<file path="src/rtl/fma_pkg.sv">
// Shared constants for the FMA operand unpack path: default operand format, class flag layout
// and the standard IEEE-754 format presets.
package fma_pkg;

   typedef enum logic [1:0] {FmtHalf, FmtSingle, FmtDouble} fmtT;

   localparam int unsigned DefaultWidth    = 32;
   localparam int unsigned DefaultExpWidth = 8;

   // Bit positions within the per-operand class vector {snan,qnan,inf,zero,subnormal}.
   localparam int unsigned ClsSub   = 0;
   localparam int unsigned ClsZero  = 1;
   localparam int unsigned ClsInf   = 2;
   localparam int unsigned ClsQnan  = 3;
   localparam int unsigned ClsSnan  = 4;
   localparam int unsigned ClsWidth = 5;

   function automatic int unsigned fmtWidth(fmtT fmt);
      case (fmt)
         FmtHalf:   return 16;
         FmtDouble: return 64;
         default:   return 32;
      endcase
   endfunction

   function automatic int unsigned fmtExpWidth(fmtT fmt);
      case (fmt)
         FmtHalf:   return 5;
         FmtDouble: return 11;
         default:   return 8;
      endcase
   endfunction

endpackage

</file>
<file path="src/rtl/fma_lzc.sv">
// Leading-zero counter: number of zero bits above the most significant set bit of value
// (WIDTH when value is zero).
module fma_lzc #(
   parameter int unsigned WIDTH = 24
) (
   input  logic [WIDTH-1:0]           value,
   output logic [$clog2(WIDTH+1)-1:0] count
);

   localparam int unsigned CW = $clog2(WIDTH + 1);

   // Scanning upward lets the highest set bit have the last word.
   always_comb begin
      count = CW'(WIDTH);
      for (int i = 0; i < WIDTH; i++) begin
         if (value[i]) begin
            count = CW'(WIDTH - 1 - i);
         end
      end
   end

endmodule

</file>
<file path="src/rtl/fma_unpack_pipe.sv">
// Two-stage unpack of NUM_OPS IEEE-754 operands into sign, exponent, explicit-bit significand
// and class. Define FMA_SUBNORM_NORM_EN to normalise subnormals; otherwise they flush to zero.
module fma_unpack_pipe
   import fma_pkg::*;
#(
   parameter  int unsigned WIDTH     = DefaultWidth,
   parameter  int unsigned EXP_WIDTH = DefaultExpWidth,
   parameter  int unsigned NUM_OPS   = 3,
   localparam int unsigned SIG_WIDTH = WIDTH - EXP_WIDTH - 1,
   localparam int unsigned XW        = EXP_WIDTH + 1
) (
   input  logic                             clk,
   input  logic                             rst,
   input  logic                             in_valid,
   output logic                             in_ready,
   input  logic [NUM_OPS*WIDTH-1:0]         in_ops,
   output logic                             out_valid,
   input  logic                             out_ready,
   output logic [NUM_OPS-1:0]               out_sign,
   output logic [NUM_OPS*XW-1:0]            out_exp,
   output logic [NUM_OPS*(SIG_WIDTH+1)-1:0] out_sig,
   output logic [NUM_OPS*ClsWidth-1:0]      out_class
);

   localparam int unsigned CW = $clog2(SIG_WIDTH + 2);

   typedef logic [ClsWidth-1:0] clsT;

   logic                              s1Valid, s2Valid, s1Advance;
   logic [NUM_OPS-1:0]                rawSign, s1Sign, s2Sign;
   logic [NUM_OPS-1:0][XW-1:0]        rawExp, s1Exp, s2Exp, normExp;
   logic [NUM_OPS-1:0][SIG_WIDTH-1:0] rawFrac, s1Frac;
   logic [NUM_OPS-1:0][SIG_WIDTH:0]   s2Sig, normSig;
   clsT  [NUM_OPS-1:0]                rawClass, s1Class, s2Class, normClass;
   logic [NUM_OPS-1:0][CW-1:0]        lzCnt;

   assign s1Advance = !s2Valid || out_ready;
   assign in_ready  = !s1Valid || s1Advance;

   for (genvar g = 0; g < NUM_OPS; g++) begin : genOp
      logic [EXP_WIDTH-1:0] expField;
      logic                 expZero, expOnes, fracZero, fracMsb;
      clsT                  cls;

      assign expField   = in_ops[g*WIDTH+SIG_WIDTH +: EXP_WIDTH];
      assign rawFrac[g] = in_ops[g*WIDTH +: SIG_WIDTH];
      assign rawSign[g] = in_ops[g*WIDTH+WIDTH-1];
      assign rawExp[g]  = {1'b0, expField};

      assign expZero  = (expField == '0);
      assign expOnes  = &expField;
      assign fracZero = (rawFrac[g] == '0);
      assign fracMsb  = rawFrac[g][SIG_WIDTH-1];

      always_comb begin
         cls          = '0;
         cls[ClsZero] = expZero & fracZero;
         cls[ClsSub]  = expZero & !fracZero;
         cls[ClsInf]  = expOnes & fracZero;
         cls[ClsQnan] = expOnes & fracMsb;
         cls[ClsSnan] = expOnes & !fracMsb & !fracZero;
      end
      assign rawClass[g] = cls;

      fma_lzc #(
         .WIDTH(SIG_WIDTH + 1)
      ) uLzc (
         .value({1'b0, s1Frac[g]}),
         .count(lzCnt[g])
      );
   end

   // Normal, inf and NaN keep {1,frac} and their biased exponent; only zero/subnormal differ.
   always_comb begin
      for (int i = 0; i < NUM_OPS; i++) begin
         normSig[i]   = {1'b1, s1Frac[i]};
         normExp[i]   = s1Exp[i];
         normClass[i] = s1Class[i];
         if (s1Class[i][ClsZero]) begin
            normSig[i] = '0;
            normExp[i] = '0;
         end else if (s1Class[i][ClsSub]) begin
`ifdef FMA_SUBNORM_NORM_EN
            normSig[i] = {1'b0, s1Frac[i]} << lzCnt[i];
            normExp[i] = XW'(1) - XW'(lzCnt[i]);
`else
            normSig[i]            = '0;
            normExp[i]            = '0;
            normClass[i][ClsZero] = 1'b1;
`endif
         end
      end
   end

`ifndef FMA_SUBNORM_NORM_EN
   logic unusedLz;
   assign unusedLz = ^lzCnt;
`endif

   always_ff @(posedge clk) begin
      if (rst) begin
         s1Valid <= 1'b0;
         s2Valid <= 1'b0;
         s1Sign  <= '0;
         s1Exp   <= '0;
         s1Frac  <= '0;
         s1Class <= '0;
         s2Sign  <= '0;
         s2Exp   <= '0;
         s2Sig   <= '0;
         s2Class <= '0;
      end else begin
         if (in_ready) begin
            s1Valid <= in_valid;
         end
         if (in_valid && in_ready) begin
            s1Sign  <= rawSign;
            s1Exp   <= rawExp;
            s1Frac  <= rawFrac;
            s1Class <= rawClass;
         end
         if (s1Advance) begin
            s2Valid <= s1Valid;
         end
         if (s1Advance && s1Valid) begin
            s2Sign  <= s1Sign;
            s2Exp   <= normExp;
            s2Sig   <= normSig;
            s2Class <= normClass;
         end
      end
   end

   assign out_valid = s2Valid;
   assign out_sign  = s2Sign;
   assign out_exp   = s2Exp;
   assign out_sig   = s2Sig;
   assign out_class = s2Class;

endmodule

</file>
<file path="config.mk">
export PLATFORM = ihp-sg13g2
export DESIGN_NAME = fma_unpack_pipe
export DESIGN_NICKNAME = d
export VERILOG_FILES = /design/src/rtl/fma_pkg.sv /design/src/rtl/fma_lzc.sv /design/src/rtl/fma_unpack_pipe.sv
export SDC_FILE = /design/constraint.sdc
export NUM_CORES = 1
export LEC_CHECK = 0
export ABC_CLOCK_PERIOD_IN_PS = 1400
export BUFFER_PORTS_ARGS = -buffer_cell sg13g2_buf_4
export CELL_PAD_IN_SITES_DETAIL_PLACEMENT = 1
export CELL_PAD_IN_SITES_GLOBAL_PLACEMENT = 1
export CORE_ASPECT_RATIO = 0.8
export CORE_MARGIN = 20
export CORE_UTILIZATION = 44
export DETAILED_ROUTE_END_ITERATION = 16
export PLACE_DENSITY_LB_ADDON = 0.25
export SYNTH_ARGS = -nofsm -noshare
export SYNTH_HDL_FRONTEND = slang
export SYNTH_SLANG_ARGS = --single-unit
</file>
<file path="constraint.sdc">
create_clock -name clk -period 1.4 [get_ports clk]
set_input_delay 0.07 -clock clk [delete_from_list [all_inputs] [get_ports clk]]
set_output_delay 0.07 -clock clk [all_outputs]
set_load 0.005 [all_outputs]
</file>
==> results by group, run 1 <==
Critical path
  • Crit. End Element: register
  • CP Data Required Time: about 1600 ps
  • Crit start category: register
  • Crit-path max FO: 8
  • CP Data Arrival Time: 1450 ps
  • Critical path type: reg -> reg

Pwr
  • Worst VDD drop: roughly 9.4 mV
  • Leak pwr: between 800 and 900 nW
  • Pwr per Cell Area: about 630 nW/um^2

CTS
  • Clk Latency, worst-skew pair: 290 ps
  • Worst-path clk slew: 30 ps
  • Sink Count: roughly 230
  • Max H-tree Level: 3
  • CTS Buf Count: 38
  • Clk root buf: buf_8
  • Clk buf depth: 3
  • CTS tree: done

Place
  • DP HPWL: ~36 mm
  • Post-DP Area: approximately 22000 sq um
  • GPL Wtd Cong: 0.5179
  • Port bufs: between 200 and 250
  • Dpl ws: roughly 170 ps

Timing
  • Slew margin rel.: 0.8836
  • Post-layout min period: 1298 ps
  • Final hold vios: 0
  • Max-fanout violation count: 0
  • Max Slew Vio Count: 0
  • Worst slew pin tran: 291.8 ps
  • Fmax: ~770 MHz
  • Setup TNS: 0 ps
  • Final count of negative-setup-slack endpoints: 0
  • Fin crit share: 0.9269
  • Final worst setup slack: ~100 ps
  • RSZ-0062 raised after global routing: false
  • Post-Route Skew: around 6.5 ps

Synthesis
  • Warnings from Yosys: 1
  • Cells after Synth: 940
  • Register area share after synthesis: 0.6257
  • Syn Std Cell Area: ~18000 sq um
  • Synth top area cells: dfrbpq_1, nand2_1, a21oi_1
  • Seq cells post-synth: around 230
  • Synth Area per Inst: about 19 sq um
  • Synth unique cells: 28
  • Top cell type's share of synthesized area: 0.6257
  • Cell taking the most area after synthesis: dfrbpq_1

Route
  • Wire length on Metal2: between 20 and 30 mm
  • Remaining DRCs: 0
  • Vias/cell: 5.643
  • WL final: 50.08 mm
  • Initial DRC Count: roughly 380
  • WL Metal3: a little under 20 mm
  • Metal4 Wirelength: 1.401 mm
  • Uppermost layer routed: Metal4
  • DRT antenna net count: 0
  • Average routed wire per standard cell: about 32 microns
  • Pre-antenna DRT Iters: 4
  • Via count: slightly below 9000

Cells and area
  • Fraction of layout cells with a size suffix above 1: 0.1837
  • Fin nets: 1666
  • Final instance area: about 26000 sq um
  • Area delta synth->final: 44.59%
  • Reg area: between 10000 and 15000 sq um
  • Fillers: about 2400
  • # diodes: 0
  • Area occupied by multi-input gates: between 5000 and 6000 sq um

Floorplanning
  • Die area: approximately 58000 sq um
  • Initial Util: 0.4561
  • Core Footprint: between 30000 and 40000 sq um
  • Rows: 46
  • Chip Width: between 200 and 300 microns
  • I/O pin count: ~220
  • Die H: approximately 220 microns
  • # Taps: 0

Job
  • MaxCap Viol Count: 0

Global routing
  • All-Layer GR Usage: 0.1118
  • Remaining Overflow, GRT: 0
  • Global-route wire length before repair: 74.21 mm
  • Largest net degree at the start of global routing: 9
  • Number of global-route vias before repair: 9481
  • Initial antenna violation count: 0

Status
  • Outcome: completed

Min path
  • Min-delay worst type: in -> reg
final timing paths:
path,end,slack (ps),depth (start not counted),start
worst min register to register,normClass[4],290,2,normClass[4]
worst max register to register,out_sig[39],100,6,out_valid
worst min-delay path,out_valid,50,3,out_ready
worst max-delay path,out_sig[39],100,6,out_valid
layer usage:
layer   vias to the layer above  GRT usage
Metal3                      181     0.1586
Metal1                     4464          -
Metal2                     4203     0.3011
Metal4                        0   0.003203
Metal5                        -          0
metrics by stage:
step | power (mW) | util | instances | hold WS, ps
after floorplan | 9.659 | - | 1168 | 171.1
final | 16.15 | 0.6595 | 1568 | 46.49
after global placement | 10.02 | 0.5735 | 1426 | 243.3
after detailed placement | 10.05 | 0.5735 | 1426 | 244.5
after CTS | 16.06 | 0.6584 | 1566 | 27.32
after global routing | 16.54 | 0.6595 | 1568 | 35.13
layout make-up:
type,count,share of cell area
Clock buffer,42,0.06649
Multi-Input combinational cell,631,0.2122
Timing Repair Buffer,435,0.2229
Tie cell,230,0.06494
Inverter,3,0.0008470
Sequential cell,227,0.4326
cells by family after synthesis:
family | count (synthesis) | synth area share
and+or+nand+nor | 403 | 0.1798
AOI/OAI and AO/OA | 228 | 0.1263
DFF | 227 | 0.6257
buffers and inverters | 80 | 0.06748
other | 2 | 0.0008167
timing repair:
action,CTS,global route
gates resized for setup,0,1
setup buffers,0,2
hold buffers,98,0
hold endpoints to repair,101,0
setup endpoints to repair,0,3
state kept, by name (all words and copies together), names as in the netlist:
register,flops
s1Sign,3
s1Valid,1
out_sig,72
out_class,15
out_sign,3
out_exp,24
out_valid,1
s1Class,3
s1Frac,69
normClass,12
s1Exp,24
critical path, stage by stage (launching register included):
cell and delay, ps:
dfrbpq_1 210, nand2b_1 100, nand2_1 130, buf_1 210
buf_1 240, a22oi_1 140, nor2_1 120
synthesized netlist by cell type:
cell / instances
nor2b_2: 1
inv_1: 2
nand4_1: 12
buf_4: 8
nor2b_1: 3
or3_1: 3
and2_1: 1
nor3_1: 3
tielo: 1
nand3_1: 3
or2_1: 3
nor4_1: 24
nand2_1: 236
nand3b_1: 1
a22oi_1: 93
dfrbpq_1: 227
buf_1: 24
nor4_2: 3
nand2b_1: 1
buf_8: 33
and4_1: 6
o21ai_1: 12
a21oi_1: 120
nor2_1: 103
buf_2: 12
inv_4: 1
tiehi: 1
a21o_1: 3
layout by cell type, fill, tap and decap left out:
cell type | synthesis | routed
nand3_1 | 3 | 3
nand2_1 | 236 | 236
dlygate4sd3_1 | 0 | 98
a21oi_1 | 120 | 120
a22oi_1 | 93 | 93
o21ai_1 | 12 | 12
buf_1 | 24 | 97
nor4_1 | 24 | 23
buf_16 | 0 | 33
nor2b_1 | 3 | 3
buf_8 | 33 | 14
a21o_1 | 3 | 3
tielo | 1 | 3
nand3b_1 | 1 | 1
nand2b_1 | 1 | 1
inv_4 | 1 | 1
inv_1 | 2 | 2
or2_1 | 3 | 3
buf_2 | 12 | 19
nor4_2 | 3 | 4
nor2_1 | 103 | 103
and4_1 | 6 | 6
dfrbpq_1 | 227 | 227
nor2b_2 | 1 | 1
tiehi | 1 | 227
and2_1 | 1 | 1
nor3_1 | 3 | 3
nand4_1 | 12 | 12
buf_4 | 8 | 216
or3_1 | 3 | 3
power by group:
group | switching [mW] | internal (mW) | total [mW]
Clock | 2.03 | 3.89 | 5.93
Combinational | 0.570 | 0.508 | 1.08
Sequential | 0.0872 | 9.06 | 9.14
Note: power is estimated with default switching activity, not from simulation.
==> run 2: changes to the inputs <==
--- a/config.mk
+++ b/config.mk
@@ -13,7 +13,7 @@
 export CORE_MARGIN = 20
 export CORE_UTILIZATION = 44
 export DETAILED_ROUTE_END_ITERATION = 16
-export PLACE_DENSITY_LB_ADDON = 0.25
+export PLACE_DENSITY_LB_ADDON = 0.12
 export SYNTH_ARGS = -nofsm -noshare
 export SYNTH_HDL_FRONTEND = slang
 export SYNTH_SLANG_ARGS = --single-unit
==> run 2 against run 1 <==
Final area shrank 0.39%. Via count shrank 2.5%. Sequential share of layout area up 0.17 points. Power decreased by 0.36%. Largest cell class unchanged. Critical path depth did not move. Utilization decreased by 0.26 points.
==> results by group, run 2 (same netlist as run 1, synthesis figures left out) <==
Pwr
  • Pwr per Cell Area: 628.4 nW/um^2 (was 628.2 nW/um^2)
  • Internal: 13.44 mW (was 13.45 mW)
  • Clock power frac: 0.367 (about the same)
  • Combinational fraction of design power: 0.065 (was 0.067)
  • Worst VDD drop: 16.12 mV (was 9.390 mV)
  • Leak pwr: 881.4 nW (was 876.3 nW)
  • Switching part of the total: 0.1644 (was 0.1667)
  • Sw Pwr: 2.645 mW (was 2.691 mW)
  • Sequential share of power: 0.568 (was 0.566)
  • Total power draw: 16.09 mW (was 16.15 mW)

Global routing
  • All-Layer GR Usage: 0.1079 (was 0.1118)
  • Remaining Overflow, GRT: 0 (unchanged)
  • Initial antenna violation count: 0 (unchanged)
  • Number of global-route vias before repair: 9386 (was 9481)
  • Largest net degree at the start of global routing: 9 (unchanged)
  • Global-route wire length before repair: 71.47 mm (was 74.21 mm)

Floorplanning
  • # Taps: 0 (unchanged)
  • I/O pin count: 219 (unchanged)
  • Die H: 219.8 microns (unchanged)
  • Die area: 58180 sq um (unchanged)
  • Rows: 46 (unchanged)
  • Chip Width: 264.7 microns (unchanged)
  • Initial Util: 0.4561 (unchanged)
  • Core Footprint: 38980 sq um (unchanged)

Cells and area
  • Fin nets: 1662 (was 1666)
  • Area delta synth->final: 44.03% (was 44.59%)
  • Final instance area: 25600 sq um (was 25700 sq um)
  • Fraction of layout cells with a size suffix above 1: 0.1829 (was 0.1837)
  • Most frequent cells in the layout: nand2_1, dfrbpq_1, tiehi, buf_4, a21oi_1 (unchanged)
  • Fin util: 0.6569 (was 0.6595)
  • Layout Cells excl Fill: 1564 (was 1568)
  • # diodes: 0 (unchanged)
  • Largest register FFs: 72 (unchanged)
  • Commonest non-fill, non-tap cell in the layout: nand2_1 (unchanged)

Critical path
  • CP Data Required Time: 1550 ps (about the same)
  • Critical path type: in -> reg (was reg -> reg)
  • Crit start category: input pin (was register)
  • Crit-path max FO: 3 (was 8)
  • Crit. End Element: register (unchanged)
  • FF-to-FF setup slack: 140 ps (was 100 ps)
  • Critical path, cell by cell: dlygate4sd3_1, buf_4, nor4_1, nand4_1, or2_1, o21ai_1 (was nand2b_1, nand2_1, buf_1, buf_1, a22oi_1, nor2_1)
  • Register-to-Register Path Depth: 6 (unchanged)
  • Critical Path Max Stage Delay: 370 ps (was 240 ps)
  • Reg-to-reg endpoint: s1Frac[15] (was out_sig[39])
  • Crit path max-delay cell type: dlygate4sd3_1 (was buf_1)
  • CP Data Arrival Time: 1420 ps (was 1450 ps)
  • Worst R2R Start: s1Valid (was out_valid)

Timing
  • Max-fanout violation count: 0 (unchanged)
  • Post-Route Skew: 7.057 ps (was 6.457 ps)
  • Slew margin rel.: 0.8682 (was 0.8836)
  • Max Slew Vio Count: 0 (unchanged)
  • Final hold vios: 0 (unchanged)
  • Fmax: 786.2 MHz (was 770.6 MHz)
  • Post-layout min period: 1272 ps (was 1298 ps)
  • Hold_ws: 32.78 ps (was 46.49 ps)
  • RSZ-0062 raised after global routing: false (unchanged)
  • Final worst setup slack: 128.1 ps (was 102.3 ps)
  • Final count of negative-setup-slack endpoints: 0 (unchanged)
  • Worst slew pin tran: 330.5 ps (was 291.8 ps)
  • Fin crit share: 0.9085 (was 0.9269)
  • Setup TNS: 0 ps (unchanged)

CTS
  • Sink Count: 227 (unchanged)
  • Clk root buf: buf_8 (unchanged)
  • Clk Latency, worst-skew pair: 290 ps (about the same)
  • Worst-path clk slew: 30 ps (about the same)
  • CTS Buf Count: 38 (unchanged)
  • CTS tree: done (unchanged)
  • Max H-tree Level: 3 (unchanged)
  • Clk buf depth: 3 (unchanged)

Route
  • Pre-antenna DRT Iters: 4 (unchanged)
  • Average routed wire per standard cell: 30.76 microns (was 31.94 microns)
  • WL final: 48.11 mm (was 50.08 mm)
  • Vias/cell: 5.514 (was 5.643)
  • Via count: 8624 (was 8848)
  • Remaining DRCs: 0 (unchanged)
  • Initial DRC Count: 421 (was 378)
  • DRT antenna net count: 0 (unchanged)

Min path
  • Worst min-delay path endpoint: s1Frac[32] (was out_valid)
  • Hold Path Stages: 3 (unchanged)
  • Hold_sp: in_ops[41] (was out_ready)
  • Min-delay worst type: in -> reg (unchanged)

Place
  • Post-Place Cells: 1425 (was 1426)
  • DP HPWL: 35.40 mm (was 35.63 mm)
  • Post-DP Area: 22310 sq um (was 22350 sq um)
  • Dpl ws: 152.9 ps (was 173.3 ps)
  • GPL Wtd Cong: 0.5214 (was 0.5179)
  • Port bufs: 215 (unchanged)

Job
  • MaxCap Viol Count: 0 (unchanged)

Status
  • Outcome: completed (unchanged)
run 2: changes by cell type in the layout (fill, tap and decap cells not counted):
cell	previous run	this run
buf_2	19	22
buf_8	14	11
buf_1	97	95
buf_4	216	215
dlygate4sd3_1	98	97
nor4_1	23	24
nor4_2	4	3
run 2: worst max-delay path: cells and delay by family:
| family | cells | cell delay [ps] |
|---|---|---|
| and+or+nand+nor | 3 | 810 |
| buffers and inverters | 2 | 450 |
| AOI/OAI and AO/OA | 1 | 100 |
run 2: final cells by class:
| cell class | count | area [sq um] |
|---|---|---|
| clock buffer | 42 | 1709 |
| fill | 2389 | 13370 |
| inverter | 3 | 21.77 |
| multi-input combinational | 631 | 5443 |
| sequential | 227 | 11120 |
| tie | 230 | 1669 |
| timing repair buffer | 431 | 5641 |
run 2: timing repair:
action                                  CTS  global route
hold endpoints to repair                100             0
resized for setup                         0             3
hold buffers                             97             0
endpoints found under the setup margin    0             4
setup buffers                             0             0
run 2: how the worst max path moves through the flow:
| stage | startpoint | to | slack (ps) |
|---|---|---|---|
| 6_report | in_ops[39] | s1Class[6] | 130 |
| 5_1_grt | out_valid | s1Frac[15] | 30 |
| 4_1_cts | out_valid | out_sig[1] | 120 |
| 3_5_place_dp | out_valid | out_sig[1] | 150 |
| 3_3_place_gp | out_valid | out_sig[8] | 200 |
| 2_1_floorplan | s1Valid | normClass[14] | 420 |
run 2: routing by layer:
layer   track usage  wire length (microns)  share of wire  vias to the layer above
Metal1            -                      -              -                     4442
Metal2       0.2749                  26650           0.55                     4066
Metal4     0.003948                   1075          0.022                        0
Metal5            0                      0              0                        -
Metal3       0.1646                  20390           0.42                      116
run 2: power groups by stage:
| stage | clock network, mW | logic [mW] | registers [mW] |
|---|---|---|---|
| 6_report | 5.90 | 1.05 | 9.14 |
| 5_1_grt | 6.17 | 1.15 | 9.16 |
| 4_1_cts | 5.91 | 1.01 | 9.14 |
| 3_5_place_dp | 0 | 0.832 | 9.21 |
| 3_3_place_gp | 0 | 0.811 | 9.20 |
| 2_1_floorplan | 0 | 0.479 | 9.18 |
==> run 3: changes to the inputs <==
--- a/config.mk
+++ b/config.mk
@@ -9,8 +9,6 @@
 export BUFFER_PORTS_ARGS = -buffer_cell sg13g2_buf_4
 export CELL_PAD_IN_SITES_DETAIL_PLACEMENT = 1
 export CELL_PAD_IN_SITES_GLOBAL_PLACEMENT = 1
-export CORE_ASPECT_RATIO = 0.8
-export CORE_MARGIN = 20
 export CORE_UTILIZATION = 44
 export DETAILED_ROUTE_END_ITERATION = 16
 export PLACE_DENSITY_LB_ADDON = 0.12
==> run 3 against run 2 <==
Combinational power about the same. Hold slack improved by 11 ps. Sequential power about the same. Wire length decreased by 4.6%. Final cell count increased by 0.38%. Count of clock-buffer cells in the layout unchanged. First-iteration DRC count increased by 1.9%.
==> results by group, run 3 (same netlist as run 1, synthesis figures left out) <==
Status
  • Outcome: completed (unchanged)

Pwr
  • Worst VDD drop: 9.694 mV (was 16.12 mV)
  • Sequential share of power: 0.569 (was 0.568)
  • Clock power frac: 0.365 (was 0.367)
  • Switching part of the total: 0.1623 (was 0.1644)
  • Internal: 13.46 mW (was 13.44 mW)
  • Combinational fraction of design power: 0.066 (was 0.065)
  • Leak pwr: 906.9 nW (was 881.4 nW)
  • Sw Pwr: 2.608 mW (was 2.645 mW)
  • Pwr per Cell Area: 623.7 nW/um^2 (was 628.4 nW/um^2)

CTS
  • Sink Count: 227 (unchanged)
  • Clk Latency, worst-skew pair: 290 ps (about the same)
  • Worst-path clk slew: 30 ps (about the same)
  • Setup bufs post-CTS: 0 (unchanged)
  • CTS Buf Count: 38 (unchanged)
  • CTS tree: done (unchanged)
  • Clk buf depth: 3 (unchanged)
  • Clk root buf: buf_8 (unchanged)
  • Max H-tree Level: 3 (unchanged)

Timing
  • Hold_ws: 43.76 ps (was 32.78 ps)
  • Slew margin rel.: 0.8585 (was 0.8682)
  • Setup TNS: 0 ps (unchanged)
  • Final worst setup slack: 79.57 ps (was 128.1 ps)
  • Final hold vios: 0 (unchanged)
  • Final count of negative-setup-slack endpoints: 0 (unchanged)
  • Post-layout min period: 1320 ps (was 1272 ps)
  • RSZ-0062 raised after global routing: false (unchanged)
  • Worst slew pin tran: 354.7 ps (was 330.5 ps)
  • Max Slew Vio Count: 0 (unchanged)
  • Post-Route Skew: 11.23 ps (was 7.057 ps)
  • Fin crit share: 0.9432 (was 0.9085)
  • Max-fanout violation count: 0 (unchanged)
  • Fmax: 757.3 MHz (was 786.2 MHz)

Cells and area
  • Largest register FFs: 72 (unchanged)
  • # diodes: 0 (unchanged)
  • Most frequent cells in the layout: nand2_1, dfrbpq_1, tiehi, buf_4, a21oi_1 (unchanged)
  • Fin nets: 1668 (was 1662)
  • Commonest non-fill, non-tap cell in the layout: nand2_1 (unchanged)
  • Area delta synth->final: 44.93% (was 44.03%)
  • Fraction of layout cells with a size suffix above 1: 0.1847 (was 0.1829)
  • Final instance area: 25760 sq um (was 25600 sq um)

Critical path
  • Critical path type: in -> reg (unchanged)
  • Critical Path Max Stage Delay: 380 ps (was 370 ps)
  • Crit-path max FO: 3 (unchanged)
  • CP Data Arrival Time: 1480 ps (was 1420 ps)
  • Crit path from: in_ops[39] (unchanged)
  • Critical path, cell by cell: dlygate4sd3_1, buf_4, nor4_1, nand4_1, nor4_1, a21o_1 (was dlygate4sd3_1, buf_4, nor4_1, nand4_1, or2_1, o21ai_1)
  • Crit path max-delay cell type: dlygate4sd3_1 (unchanged)
  • Most frequent CP cell: nor4_1
  • Buffer and inverter count on the worst path: 2 (unchanged)
  • CP Data Required Time: 1560 ps (was 1550 ps)
  • Crit. End Element: register (unchanged)
  • Crit start category: input pin (unchanged)
  • Worst R2R Start: s1Valid (unchanged)
  • CP delay by family, top: simple AND/OR/NAND/NOR gates (unchanged)

Global routing
  • Remaining Overflow, GRT: 0 (unchanged)
  • Global-route wire length before repair: 70.46 mm (was 71.47 mm)
  • All-Layer GR Usage: 0.1094 (was 0.1079)
  • Initial antenna violation count: 0 (unchanged)
  • Largest net degree at the start of global routing: 9 (unchanged)
  • Number of global-route vias before repair: 9489 (was 9386)

Floorplanning
  • Rows: 52 (was 46)
  • # Taps: 0 (unchanged)
  • Die area: 55700 sq um (was 58180 sq um)
  • Initial Util: 0.4508 (was 0.4561)
  • Die H: 236.0 microns (was 219.8 microns)
  • Chip Width: 236.0 microns (was 264.7 microns)
  • I/O pin count: 219 (unchanged)
  • Core Footprint: 39440 sq um (was 38980 sq um)

Place
  • Post-DP Area: 22440 sq um (was 22310 sq um)
  • Port bufs: 215 (unchanged)
  • GPL Wtd Cong: 0.5420 (was 0.5214)
  • Dpl ws: 182.9 ps (was 152.9 ps)
  • DP HPWL: 33.62 mm (was 35.40 mm)

Route
  • Pre-antenna DRT Iters: 4 (unchanged)
  • WL Metal3: 18.78 mm (was 20.39 mm)
  • Vias/cell: 5.432 (was 5.514)
  • Wire length on Metal2: 26.28 mm (was 26.65 mm)
  • Metal4 Wirelength: 868 microns (was 1.075 mm)
  • DRT antenna net count: 0 (unchanged)
  • Initial DRC Count: 429 (was 421)
  • Average routed wire per standard cell: 29.25 microns (was 30.76 microns)
  • Via count: 8528 (was 8624)
  • WL final: 45.92 mm (was 48.11 mm)
  • Remaining DRCs: 0 (unchanged)

Min path
  • Hold_sp: out_ready (was in_ops[41])
  • Min-delay worst type: in -> reg (unchanged)

Job
  • MaxCap Viol Count: 0 (unchanged)
-- run 3: cell count changes in the layout (fill, tap and decap cells not counted) --
cell	delta
buf_4	+6
buf_2	-7
dlygate4sd3_1	+1
nor4_1	-1
buf_8	+4
nor4_2	+1
buf_1	+2
-- run 3: power groups by stage --
stage               Clock (mW)  Combinational [mW]  Sequential, mW
floorplan                    0               0.479            9.18
global placement             0               0.827            9.21
detailed placement           0               0.849            9.21
CTS                       5.90                1.03            9.14
global route              6.15                1.17            9.15
finish                    5.86                1.06            9.14
-- run 3: layout make-up --
type | count | area, sq um
fill | 2393 | 13670
sequential | 227 | 11120
timing repair buffer | 437 | 5790
multi-input combinational | 631 | 5454
clock buffer | 42 | 1709
tie | 230 | 1669
inverter | 3 | 21.77
-- run 3: repair_timing --
action,in CTS,in global routing
resized for setup,0,1
endpoints found under the setup margin,0,1
hold buffers,98,0
endpoints found under the hold margin,101,0
-- run 3: path summary, 6_finish.rpt --
check | end | slack (ps) | cells past startpoint
setup / recovery | normClass[7] | 80 | 6
hold / removal | out_valid | 40 | 3
setup reg to reg | s1Frac[32] | 150 | 6
hold reg to reg | normClass[9] | 290 | 2
-- run 3: tightest hold or removal path, delay by kind of cell --
| kind | cells | cell delay, ps |
|---|---|---|
| simple gates | 1 | 80 |
| compound gates | 1 | 70 |
| buf+inv | 1 | 80 |
-- run 3: stage by stage --
step	cells	power, mW	util
3_5_place_dp	1430	10.06	0.5691
5_1_grt	1570	16.47	0.6533
2_1_floorplan	1168	9.659	-
6_report	1570	16.07	0.6533
4_1_cts	1570	16.07	0.6530
3_3_place_gp	1430	10.03	0.5691
-- run 3: routing by layer --
layer	share of wire	vias to the layer above	GRT usage
Metal1	-	4462	-
Metal2	0.57	3975	0.2867
Metal3	0.41	91	0.1612
Metal4	0.019	0	0.002185
Metal5	0	-	0
